### src/rtl/uart_pkg.sv
// Shared definitions for the UART receiver/transmitter pair.
//   PAR_NONE/PAR_EVEN/PAR_ODD : parity mode encodings
//   uart_state_e              : receiver FSM state encoding
//   majority3                 : 2-of-3 vote used for bit sampling
package uart_pkg;

    localparam int unsigned PAR_NONE = 0;
    localparam int unsigned PAR_EVEN = 1;
    localparam int unsigned PAR_ODD  = 2;

    typedef enum logic [2:0] {
        StIdle,
        StStart,
        StData,
        StParity,
        StStop,
        StBrkWait
    } uart_state_e;

    function automatic logic majority3(input logic [2:0] s);
        return (s[0] & s[1]) | (s[0] & s[2]) | (s[1] & s[2]);
    endfunction

endpackage

### src/rtl/uart_tick_gen.sv
// Free-running oversample tick generator.
//   clk   : system clock
//   reset : synchronous, active-high
//   tick  : one-clk pulse every CLK_DIV clocks (at the counter's terminal count)
module uart_tick_gen #(
    parameter int unsigned CLK_DIV = 5
) (
    input  logic clk,
    input  logic reset,
    output logic tick
);

    localparam int unsigned CntW = (CLK_DIV > 1) ? $clog2(CLK_DIV) : 1;
    localparam logic [CntW-1:0] LastCnt = CntW'(CLK_DIV - 1);

    logic [CntW-1:0] cnt_q, cnt_d;

    always_comb begin
        cnt_d = (cnt_q == LastCnt) ? '0 : cnt_q + CntW'(1);
    end

    always_ff @(posedge clk) begin
        if (reset) begin
            cnt_q <= '0;
        end else begin
            cnt_q <= cnt_d;
        end
    end

    assign tick = (cnt_q == LastCnt);

endmodule

### src/rtl/uart_rx_param.sv
// Parametrised oversampling UART receiver with majority-vote sampling,
// start-glitch rejection, parity/framing/overrun flags and valid/ready output.
//   clk, reset             : system clock, synchronous active-high reset
//   rx_in                  : asynchronous serial line, idle high
//   rx_data/rx_valid       : received word, held until rx_ready accepts it
//   rx_ready               : consumer accept
//   parity_err, frame_err  : qualifiers of the held word
//   overrun                : 1-clk pulse when a completed frame is dropped
//   busy                   : receiver FSM not idle
module uart_rx_param
    import uart_pkg::*;
#(
    parameter int unsigned CLK_DIV   = 5,
    parameter int unsigned OVS       = 8,
    parameter int unsigned DATA_BITS = 8,
    parameter int unsigned PARITY    = 2,
    parameter int unsigned STOP_BITS = 1
) (
    input  logic                 clk,
    input  logic                 reset,
    input  logic                 rx_in,
    output logic [DATA_BITS-1:0] rx_data,
    output logic                 rx_valid,
    input  logic                 rx_ready,
    output logic                 parity_err,
    output logic                 frame_err,
    output logic                 overrun,
    output logic                 busy
);

    localparam int unsigned CntW = $clog2(OVS);
    localparam int unsigned BitW = $clog2(DATA_BITS + 1);
    localparam logic [CntW-1:0] SampleCnt = CntW'(OVS / 2);
    localparam logic [CntW-1:0] LastCnt   = CntW'(OVS - 1);
    localparam logic [BitW-1:0] LastBit   = BitW'(DATA_BITS - 1);
    localparam logic            LastStop  = (STOP_BITS > 1) ? 1'b1 : 1'b0;

    logic tick;

    uart_tick_gen #(
        .CLK_DIV (CLK_DIV)
    ) u_tick_gen (
        .clk   (clk),
        .reset (reset),
        .tick  (tick)
    );

    // Synchroniser and vote history; both idle at 1 so reset never looks like a start bit.
    logic [1:0] sync_q;
    logic [2:0] samp_q;
    logic       rx_sync;
    logic       bit_now;

    assign rx_sync = sync_q[1];
    assign bit_now = majority3(samp_q);

    always_ff @(posedge clk) begin
        if (reset) begin
            sync_q <= 2'b11;
            samp_q <= 3'b111;
        end else begin
            sync_q <= {sync_q[0], rx_in};
            if (tick) begin
                samp_q <= {samp_q[1:0], rx_sync};
            end
        end
    end

    uart_state_e          state_q, state_d;
    logic [CntW-1:0]      cnt_q, cnt_d;
    logic [BitW-1:0]      bit_idx_q, bit_idx_d;
    logic                 stop_idx_q, stop_idx_d;
    logic [DATA_BITS-1:0] data_q, data_d;
    logic                 perr_q, perr_d;
    logic                 ferr_q, ferr_d;
    logic                 complete;
    logic                 at_sample, at_end, par_exp;

    assign at_sample = (cnt_q == SampleCnt);
    assign at_end    = (cnt_q == LastCnt);
    assign par_exp   = (PARITY == PAR_EVEN) ? ^data_q : ~^data_q;

    always_comb begin
        state_d    = state_q;
        cnt_d      = cnt_q;
        bit_idx_d  = bit_idx_q;
        stop_idx_d = stop_idx_q;
        data_d     = data_q;
        perr_d     = perr_q;
        ferr_d     = ferr_q;
        complete   = 1'b0;
        if (tick) begin
            if (state_q != StIdle && state_q != StBrkWait) begin
                cnt_d = at_end ? '0 : cnt_q + CntW'(1);
            end
            unique case (state_q)
                StIdle: begin
                    if (!rx_sync) begin
                        state_d    = StStart;
                        cnt_d      = '0;
                        bit_idx_d  = '0;
                        stop_idx_d = 1'b0;
                        perr_d     = 1'b0;
                        ferr_d     = 1'b0;
                    end
                end
                StStart: begin
                    if (at_sample && bit_now) begin
                        state_d = StIdle;
                    end else if (at_end) begin
                        state_d = StData;
                    end
                end
                StData: begin
                    if (at_sample) begin
                        data_d = {bit_now, data_q[DATA_BITS-1:1]};
                    end
                    if (at_end) begin
                        bit_idx_d = bit_idx_q + BitW'(1);
                        if (bit_idx_q == LastBit) begin
                            state_d = (PARITY != PAR_NONE) ? StParity : StStop;
                        end
                    end
                end
                StParity: begin
                    if (at_sample) begin
                        perr_d = (bit_now != par_exp);
                    end
                    if (at_end) begin
                        state_d = StStop;
                    end
                end
                StStop: begin
                    // The last stop bit completes the frame at its centre so a
                    // back-to-back start edge is never missed.
                    if (at_sample) begin
                        ferr_d = ferr_q | ~bit_now;
                        if (stop_idx_q == LastStop) begin
                            complete = 1'b1;
                            state_d  = ferr_d ? StBrkWait : StIdle;
                        end
                    end
                    if (at_end) begin
                        stop_idx_d = 1'b1;
                    end
                end
                StBrkWait: begin
                    if (rx_sync) begin
                        state_d = StIdle;
                    end
                end
                default: state_d = StIdle;
            endcase
        end
    end

    always_ff @(posedge clk) begin
        if (reset) begin
            state_q    <= StIdle;
            cnt_q      <= '0;
            bit_idx_q  <= '0;
            stop_idx_q <= 1'b0;
            data_q     <= '0;
            perr_q     <= 1'b0;
            ferr_q     <= 1'b0;
        end else begin
            state_q    <= state_d;
            cnt_q      <= cnt_d;
            bit_idx_q  <= bit_idx_d;
            stop_idx_q <= stop_idx_d;
            data_q     <= data_d;
            perr_q     <= perr_d;
            ferr_q     <= ferr_d;
        end
    end

    // Output holding register; independent of the FSM so reception continues while held.
    logic [DATA_BITS-1:0] rx_data_q;
    logic                 rx_valid_q, parity_err_q, frame_err_q, overrun_q;

    always_ff @(posedge clk) begin
        if (reset) begin
            rx_data_q    <= '0;
            rx_valid_q   <= 1'b0;
            parity_err_q <= 1'b0;
            frame_err_q  <= 1'b0;
            overrun_q    <= 1'b0;
        end else begin
            overrun_q <= 1'b0;
            if (complete) begin
                if (!rx_valid_q || rx_ready) begin
                    rx_data_q    <= data_q;
                    parity_err_q <= perr_q;
                    frame_err_q  <= ferr_d;
                    rx_valid_q   <= 1'b1;
                end else begin
                    overrun_q <= 1'b1;
                end
            end else if (rx_valid_q && rx_ready) begin
                rx_valid_q   <= 1'b0;
                parity_err_q <= 1'b0;
                frame_err_q  <= 1'b0;
            end
        end
    end

    assign rx_data    = rx_data_q;
    assign rx_valid   = rx_valid_q;
    assign parity_err = parity_err_q;
    assign frame_err  = frame_err_q;
    assign overrun    = overrun_q;
    assign busy       = (state_q != StIdle);

endmodule

### config.mk
export PLATFORM = asap7
export DESIGN_NAME = uart_rx_param
export DESIGN_NICKNAME = d
export VERILOG_FILES = /design/src/rtl/uart_pkg.sv /design/src/rtl/uart_tick_gen.sv /design/src/rtl/uart_rx_param.sv
export SDC_FILE = /design/constraint.sdc
export NUM_CORES = 1
export LEC_CHECK = 0
export BUFFER_PORTS_ARGS = -buffer_cell BUFx2_ASAP7_75t_R
export CORE_ASPECT_RATIO = 0.6
export CORE_MARGIN = 1
export CORE_UTILIZATION = 35
export CORNER = BC
export DETAILED_ROUTE_END_ITERATION = 8
export HOLD_SLACK_MARGIN = 5.0
export PLACE_DENSITY = 0.6
export SYNTH_ARGS = -nofsm -noshare
export SYNTH_HDL_FRONTEND = slang
export SYNTH_HIERARCHICAL = 1
export SYNTH_MINIMUM_KEEP_SIZE = 0
export SYNTH_SLANG_ARGS = --single-unit
### constraint.sdc
# times in ps, capacitances in fF
create_clock -name clk -period 550 [get_ports clk]
set_clock_uncertainty 15 [all_clocks]
set_input_delay 110 -clock clk [delete_from_list [all_inputs] [get_ports clk]]
set_output_delay 110 -clock clk [all_outputs]
set_load 2 [all_outputs]
==> impl_metrics.tcl, run 1 <==
set metrics [dict create \
    cts_made_buffers 5 \
    synth-seq-area-share 0.373 \
    num_io_pins 17 \
    final_layout_size_suffix_gt1_frac 0.337 \
    port-buffer-count 16 \
    finish.utilization 0.379 \
    cp_num_buf_inv 1 \
    tightest_slew_ps 140 \
    yosys_warnings 33 \
    timing.final.hold_violations 0 \
    gr-usage-all-layers 0.0501 \
    fin_tns_setup_ps 0 \
    largest_net_degree_at_the_start_of_global_routing 30 \
    areaGrowthSynthToFinish_pct 6.28 \
    synth.avg_cell_area_um2 0.130 \
    fp.coreArea_um2 89.8 \
    design.die.area_um2 135 \
    finalCriticalPeriod_ps 300 \
    hold_path.class "register to register" \
    synth_top_cell_area_share 0.373 \
    crit_fanout 13 \
    dr.first_iter.drc_count 57 \
    crit_required_ps 425 \
    yosys.cell_count.top_type "DFFHQNx1" \
    final_cells 309 \
    rsz_0062_raised_after_global_routing "false" \
    postSynthNetCount 250 \
    fillerInstances 432 \
    postSynthCellCount 246 \
    clock_tree.root_cell "BUFx4" \
    die_height_um 9.41 \
    worst-endpoint-arrival_ps 175 \
    postcts_setup_bufs 0 \
    timing.critical_path.slowest_stage_cell "DFFHQNx1" \
    grt_first_pass_wirelength_um 850 \
    worst_path_cell_chain "AND2x2 > NAND2x1 > BUFx2" \
    yosys_register_bits 41 \
    post-place-cells 302 \
    worstSetupStartpointType "register" \
    place.detailed.hpwl_um 387 \
    post_cts_resize_count 0 \
    hold_buffers 0 \
    final_design_area_no_fill_um2 34.0 \
    clk_path_buf_depth 2 \
    cp_top_family "flip-flops" \
    detail_route.wl_per_cell_um 1.70 \
    cts_tree "built" \
    via_count 2116 \
    worst_slack_at_placement_ps 235 \
    cp-end-kind "primary output" \
    peakVddDrop_mv 1.12 \
    finalMaxSlewViolations 0 \
    finalPower_mw 0.200 \
    path_class "register to primary output" \
    synth_flop_cell "DFFHQNx1" \
    overflow 0 \
    reported_leakage_power_nw 22.0 \
    worstSkewPairLatency_ps 42 \
    slew-limit-headroom 0.563 \
    p_per_area_nw_per_um2 5880 \
    finalWorstSetupSlack_ps 250 \
    drtAntennaViolNets 0 \
    diodes 0 \
    drt-vias-per-instance 6.85 \
    cts_sinks 41 \
    clk_pin_slew_worst_paths_ps 17 \
    post_synth_instance_area_um2 32.0 \
    placement_rows 27 \
    num-nets-final 259 \
    remaining_drc_errors 0 \
    run_status "finished, final reports clean" \
    floorplan.die.width_um 14.4 \
    synth.largest_area_cell "DFFHQNx1" \
    final_min_period_over_clock_period 0.546 \
    synth_top_cells_by_count "DFFHQNx1 (41), INVx1 (34), NAND2x1 (21), OA211x2 (21), AO21x1 (20)" \
    wirelength_um 526 \
    placed_area_um2 33.2 \
    dominant_cells_by_area_after_synthesis "DFFHQNx1 (37%), OA211x2 (7.6%), NAND2x1 (5.7%)" \
    initial_utilization 0.357 \
    drt-pass1-iter-count 4 \
    yosysUniqueCellTypes 36 \
    place.gp.congestion 0.533 \
    hold_slack_ps 16.8 \
    cap_violations 0 \
    cpPeakStageDelay_ps 69 \
    finalSetupViolations 0 \
    synth-async-reset-ratio 0 \
    fmax_ghz 3.33 \
    cts-htree-levels 2 \
    via_count_of_the_first_global_routing_pass 1796 \
]
## logic make-up after synthesis
family          Yosys count  synth area share
simple gates             82             0.249
fa+ha+maj                 1           0.00410
buf+inv                  50            0.0988
flops                    41             0.373
compound gates           59             0.209
xor+xnor                 13            0.0655
## sequential cells by signal, indices dropped and copies added, names as in the netlist
name,flops
bit_idx_q,4
cnt_q,3
data_q,8
ferr_q,1
frame_err,1
overrun,1
parity_err,1
perr_q,1
rx_data,8
rx_valid,1
samp_q,3
state_q,3
stop_idx_q,1
sync_q,2
u_tick_gen/cnt_q,3
## cells in the final DEF (no fill, tap or decap), drive strengths merged, types with 4 or more instances in the layout
cell type	n
XNOR2	10
BUF	22
OA21	5
AND2	16
INV	37
AND4	6
NOR2	5
DFFHQN	41
AND3	7
AO21	20
NAND2	22
OR4	5
AOI211	4
NOR3	4
AND5	4
OR3	10
OA211	21
## metal layers
layer,routed length (µm),part of all wire,GRT usage
M7,0,0,0
M6,0,0,0
M3,202,0.38,0.0738
M4,48,0.091,0.0224
M2,264,0.50,0.137
M5,10,0.019,0.0133
## area by class of cell
type / instances / area [µm²] / share of cell area
clock buffer: 6 / 0.744 / 0.0218
clock inverter: 1 / 0.0729 / 0.00214
inverter: 36 / 1.62 / 0.0475
multi-input combinational: 155 / 16.9 / 0.497
sequential: 41 / 12.0 / 0.351
tap: 54 / 1.57 / 0.0463
timing repair buffer: 16 / 1.17 / 0.0343
## report_power, final
| part | switching [mW] | leakage (nW) | internal, mW |
|---|---|---|---|
| Sequential | 0.00281 | 6.57 | 0.114 |
| Combinational | 0.00604 | 14.7 | 0.00536 |
| Clock | 0.0370 | 0.658 | 0.0350 |
| Total | 0.0459 | 22.0 | 0.154 |
## worst paths after layout
check,startpoint,to,slack (ps),cells after the start
setup / recovery,state_q[0]$_SDFFE_PP0P_,busy,250,3
hold / removal,sync_q[0]$_SDFF_PP1_,sync_q[1]$_SDFF_PP1_,17,1
setup reg to reg,u_tick_gen/cnt_q[2]$_SDFF_PP0_,rx_data[3]$_SDFFE_PP0P_,270,7
hold reg to reg,sync_q[0]$_SDFF_PP1_,sync_q[1]$_SDFF_PP1_,17,1
## worst reg2reg max path: cells and delay by family, from the launching register on
family                 cells  stage delay (ps)
AO/OA/AOI/OAI              1               22
buffers and inverters      2               28
flip-flops                 1               50
AND/OR/NAND/NOR            4              158
No activity file was read; power rests on OpenSTA's default activity.
==> inputs of run 2 (changes only) <==
--- a/config.mk
+++ b/config.mk
@@ -5,6 +5,7 @@
 export SDC_FILE = /design/constraint.sdc
 export NUM_CORES = 1
 export LEC_CHECK = 0
+export ABC_AREA = 1
 export BUFFER_PORTS_ARGS = -buffer_cell BUFx2_ASAP7_75t_R
 export CORE_ASPECT_RATIO = 0.6
 export CORE_MARGIN = 1
==> constraint.sdc (replaced) <==
# times in ps, capacitances in fF
create_clock -name clk -period 309 [get_ports clk]
set_clock_uncertainty 15 [all_clocks]
set_input_delay 61.8 -clock clk [delete_from_list [all_inputs] [get_ports clk]]
set_output_delay 61.8 -clock clk [all_outputs]
set_load 2 [all_outputs]
==> run 2 against run 1 <==
Total power is 72% higher. Sequential power is 75% higher. Combinational power is 67% higher. Register-to-register slack worse by 210 ps. Critical endpoint unchanged.
==> impl_metrics.tcl, run 2 <==
set metrics [dict create \
    fmax_ghz 3.99 \
    timing.critical_path.slowest_stage_cell "DFFHQNx1" \
    via_count 2051 \
    fillerInstances 474 \
    place.gp.congestion 0.542 \
    synth.avg_cell_area_um2 0.129 \
    hold_path_end "sync_q[0]$_SDFF_PP1_" \
    holdCritStartpoint "rx_in" \
    wirelength_um 520 \
    fin_tns_setup_ps 0 \
    top_layer "M5" \
    yosysUniqueCellTypes 32 \
    worst_slack_at_placement_ps 66.2 \
    tightest_slew_ps 76.5 \
    postSynthCellCount 256 \
    cpPeakStageDelay_ps 58 \
    cap_violations 0 \
    worst-r2r-setup-slack_ps 64 \
    cts_tree "built" \
    worst-endpoint-arrival_ps 174 \
    combinational_family_with_the_most_area_after_synthesis "simple AND/OR/NAND/NOR gates" \
    die_height_um 9.53 \
    final_layout_size_suffix_gt1_frac 0.264 \
    synth_flop_cell "DFFHQNx1" \
    final_cells 330 \
    final_min_period_over_clock_period 0.811 \
    diodes 0 \
    crit_start "state_q[2]$_SDFFE_PP0P_" \
    finalPower_mw 0.344 \
    largest_net_degree_at_the_start_of_global_routing 19 \
    clk_pin_slew_worst_paths_ps 18 \
    cp_top_family "flip-flops" \
    hold_path_depth 2 \
    yosys.cell_count.top_type "INVx1" \
    run_status "finished, final reports clean" \
    reg2reg_depth 8 \
    floorplan.die.width_um 14.5 \
    m4_wirelength_um 33 \
    post-place-cells 322 \
    finish.utilization 0.397 \
    yosys_warnings 33 \
    dominant_cells_by_area_after_synthesis "DFFHQNx1 (36%), OAI21x1 (8.5%), AOI21x1 (7.4%)" \
    detail_route.wl_per_cell_um 1.58 \
    num-nets-final 279 \
    clk_path_buf_depth 2 \
    hold_path.class "primary input to register" \
    synth_xor_xnor_area_share 0.0392 \
    place.detailed.hpwl_um 411 \
    synth.largest_area_cell "DFFHQNx1" \
    yosys.area_share.adder 0.00397 \
    synth-simple-area-share 0.263 \
    synth_compound_area_frac 0.239 \
    finalSetupViolations 0 \
    crit_required_ps 232 \
    most-common-layout-cells "INVx1 (43), DFFHQNx1 (41), NAND2x1 (27), OAI21x1 (24), AOI21x1 (21)" \
    cp-end-kind "primary output" \
    overflow 0 \
    via_count_of_the_first_global_routing_pass 1880 \
    rsz_0062_raised_after_global_routing "false" \
    worstSkewPairLatency_ps 42 \
    port-buffer-count 16 \
    cts_made_buffers 5 \
    placement_rows 27 \
    cp_num_buf_inv 2 \
    wl_m2_um 273 \
    p_per_area_nw_per_um2 9540 \
    drtAntennaViolNets 0 \
    yosys_register_bits 41 \
    slew-limit-headroom 0.761 \
    post_cts_resize_count 0 \
    synth-async-reset-ratio 0 \
    remaining_drc_errors 0 \
    cts-htree-levels 2 \
    gr-usage-all-layers 0.0501 \
    synth_top_cells_by_count "INVx1 (43), DFFHQNx1 (41), NAND2x1 (27)" \
    crit_fanout 5 \
    mostFrequentLayoutCell "INVx1" \
    postcts_setup_bufs 0 \
    peakVddDrop_mv 2.23 \
    synth_top_cell_area_share 0.362 \
    startpoint_of_the_lowest_slack_register_to_register_path "u_tick_gen/cnt_q[0]$_SDFF_PP0_" \
    post_synth_instance_area_um2 33.1 \
    num_io_pins 17 \
    areaGrowthSynthToFinish_pct 9.04 \
    reported_leakage_power_nw 22.6 \
    r2r-end "parity_err$_SDFFE_PP0P_" \
    path_class "register to primary output" \
    hold_buffers 0 \
    m3RoutedLength_um 201 \
    finalMaxSlewViolations 0 \
    grt_first_pass_wirelength_um 860 \
    finalCriticalPeriod_ps 251 \
    worstSetupStartpointType "register" \
    postSynthNetCount 260 \
    synth-seq-area-share 0.362 \
    design.die.area_um2 139 \
    worst_path_cell_chain "NAND2x2 > NOR2x1 > INVx1 > BUFx2" \
    initial_utilization 0.364 \
    drt-vias-per-instance 6.22 \
    timing.final.hold_violations 0 \
    clock_tree.root_cell "BUFx4" \
    dr.first_iter.drc_count 36 \
    finalWorstSetupSlack_ps 58.5 \
    cts_sinks 41 \
    fp.coreArea_um2 90.9 \
    drt-pass1-iter-count 4 \
]
-- run 2: power breakdown --
part	leakage (nW)	switching, mW	total, mW	internal, mW
Combinational	15.4	0.0121	0.0190	0.00688
Clock	0.560	0.0676	0.120	0.0525
Sequential	6.57	0.00317	0.205	0.202
Total	22.6	0.0829	0.344	0.261
-- run 2: worst max path at each step --
stage	endpoint	slack [ps]	cells past startpoint
finish	busy	58	4
global route	busy	52	4
CTS	busy	58	4
detailed placement	parity_err$_SDFFE_PP0P_	66	8
global placement	parity_err$_SDFFE_PP0P_	71	8
floorplan	rx_data[7]$_SDFFE_PP0P_	89	10
-- run 2: area by class of cell --
cell class              instances  area, µm²  area share
well taps                      54       1.57      0.0437
multi-input cells             159       18.0       0.500
inverters                      50       2.32      0.0643
repair buffers                 18       1.40      0.0388
clock buffers                   7      0.700      0.0194
clock inverters                 1     0.0729     0.00202
flip-flops and latches         41       12.0       0.332
-- run 2: cell families (layout without fill, tap and decap cells) --
| kind of cell | after synthesis | in the layout |
|---|---|---|
| DFF | 41 | 41 |
| adders and majority gates | 1 | 1 |
| xor gates and xnor gates | 8 | 8 |
| AOI/OAI and AO/OA | 70 | 70 |
| buffers and inverters | 56 | 76 |
| and+or+nand+nor | 80 | 80 |
-- run 2: per-layer routing --
metal | track usage | up-vias
M7 | 0 | -
M5 | 0.0144 | 0
M1 | - | 854
M2 | 0.131 | 1128
M6 | 0 | 0
M3 | 0.0777 | 53
M4 | 0.0226 | 16
-- run 2: metrics by stage --
step	area, µm²	hold slack (ps)
2_1_floorplan	33.1	15.4
3_3_place_gp	35.3	16.0
3_5_place_dp	35.3	15.6
4_1_cts	36.1	15.6
5_1_grt	36.1	14.1
6_report	36.1	16.3
==> inputs of run 3 (changes only) <==
==> constraint.sdc (replaced) <==
# times in ps, capacitances in fF
create_clock -name clk -period 261 [get_ports clk]
set_clock_uncertainty 15 [all_clocks]
set_input_delay 52.2 -clock clk [delete_from_list [all_inputs] [get_ports clk]]
set_output_delay 52.2 -clock clk [all_outputs]
set_load 2 [all_outputs]
==> run 3 against run 2 <==
Combinational power grew 20%. Largest power group unchanged. Sequential power grew 19%. Highest routed layer unchanged. Via count shrank 0.59%. Critical endpoint unchanged. Final cell count grew 0.61%. Non-clock buffer count grew 2. Clock power grew 51%. Critical path type unchanged. Global-route usage is essentially flat. Largest cell class unchanged.
==> impl_metrics.tcl, run 3 (synthesis results as in run 2) <==
set metrics [dict create \
    place.detailed.hpwl_um 401 \
    run_status "finished, final reports clean" \
    placed_area_um2 35.3 \
    grt_util_m3 0.0694 \
    grt_use_m4 0.0226 \
    crit_fanout 5 \
    fmax_ghz 4.20 \
    postcts_setup_bufs 0 \
    crit_required_ps 194 \
    worstSkewPairLatency_ps 43 \
    slew-limit-headroom 0.757 \
    cts_tree "built" \
    largest_net_degree_at_the_start_of_global_routing 19 \
    final_min_period_over_clock_period 0.912 \
    clk_path_buf_depth 2 \
    initial_utilization 0.364 \
    hold_path.class "register to register" \
    p_per_area_nw_per_um2 12300 \
    finalSetupViolations 0 \
    design.die.area_um2 139 \
    hold_buffers 0 \
    place.gp.congestion 0.529 \
    floorplan.die.width_um 14.5 \
    cts_made_buffers 5 \
    worst-endpoint-arrival_ps 171 \
    worstSetupStartpointType "register" \
    seq_pwr_share 0.543 \
    cts_sinks 41 \
    grt_first_pass_wirelength_um 850 \
    post_cts_resize_count 0 \
    drt-pass1-iter-count 2 \
    fp.coreArea_um2 90.9 \
    overflow 0 \
    wirelength_um 511 \
    via_count_of_the_first_global_routing_pass 1847 \
    remaining_drc_errors 0 \
    worst-r2r-setup-slack_ps 34 \
    path_class "register to primary output" \
    fin_tns_setup_ps 0 \
    gr-usage-all-layers 0.0496 \
    finalMaxSlewViolations 0 \
    grt_busiest_layer "M2" \
    detail_route.wl_per_cell_um 1.54 \
    dr.first_iter.drc_count 22 \
    peakVddDrop_mv 3.87 \
    placement_rows 27 \
    most-common-layout-cells "INVx1 (43), DFFHQNx1 (41), NAND2x1 (27), OAI21x1 (24), AOI21x1 (21)" \
    cap_violations 0 \
    timing.final.hold_violations 0 \
    p_int_mw 0.350 \
    mostFrequentLayoutCell "INVx1" \
    final_layout_size_suffix_gt1_frac 0.270 \
    switching_power_mw 0.0972 \
    share_clk_of_total_power 0.406 \
    fillerInstances 439 \
    drtAntennaViolNets 0 \
    cts-htree-levels 2 \
    tightest_slew_ps 77.6 \
    cp-end-kind "primary output" \
    finalCriticalPeriod_ps 238 \
    reported_leakage_power_nw 23.0 \
    port-buffer-count 16 \
    diodes 0 \
    final_design_area_no_fill_um2 36.4 \
    die_height_um 9.53 \
    grtUsagem2 0.134 \
    power_frac_comb 0.051 \
    num_io_pins 17 \
    areaGrowthSynthToFinish_pct 10.2 \
    sw_frac_of_total 0.217 \
    clk_pin_slew_worst_paths_ps 18 \
    via_count 2039 \
    rsz_0062_raised_after_global_routing "false" \
    finish.utilization 0.401 \
    num-nets-final 281 \
    drt-vias-per-instance 6.14 \
    clock_tree.root_cell "BUFx4" \
]
run 3: per-layer routing:
| metal | part of all wire | wire, µm | vias up |
|---|---|---|---|
| M7 | 0 | 0 | - |
| M6 | 0 | 0 | 0 |
| M5 | 0.027 | 14 | 0 |
| M4 | 0.065 | 33 | 16 |
| M3 | 0.36 | 182 | 71 |
| M2 | 0.55 | 281 | 1094 |
| M1 | - | - | 858 |
run 3: layout make-up:
cell class / instances / area (µm²) / area share
multi-input combinational: 159 / 18.0 / 0.495
sequential: 41 / 12.0 / 0.328
clock buffer: 8 / 1.05 / 0.0288
tap: 54 / 1.57 / 0.0432
timing repair buffer: 20 / 1.50 / 0.0412
inverter: 50 / 2.32 / 0.0636
run 3: power by group through the flow:
stage | Clock, mW | Combinational, mW | Sequential (mW)
after global routing | 0.192 | 0.0240 | 0.243
after detailed placement | 0 | 0.0226 | 0.252
after floorplan | 0 | 0.0196 | 0.252
final | 0.181 | 0.0228 | 0.243
after global placement | 0 | 0.0225 | 0.252
after CTS | 0.185 | 0.0227 | 0.243
run 3: metrics by stage:
step	power, mW	worst slack, ps	hold slack (ps)	instances
after CTS	0.450	20.5	5.73	331
after global placement	0.274	38.7	16.1	323
after detailed placement	0.275	36.9	15.9	323
after floorplan	0.271	40.8	15.4	256
after global routing	0.459	14.4	16.9	332
final	0.447	22.9	15.7	332
run 3: final timing paths:
kind / startpoint / to / cells past startpoint
min reg2reg: sync_q[0]$_SDFF_PP1_ / sync_q[1]$_SDFF_PP1_ / 1
max: state_q[2]$_SDFFE_PP0P_ / busy / 4
min: sync_q[0]$_SDFF_PP1_ / sync_q[1]$_SDFF_PP1_ / 1
max reg2reg: u_tick_gen/cnt_q[0]$_SDFF_PP0_ / parity_err$_SDFFE_PP0P_ / 8
run 3: worst max-delay path: stages (launching register included):
cell      delay (ps)
DFFHQNx1          58
NAND2x2           24
NOR2x1            15
INVx1             13
BUFx2             17
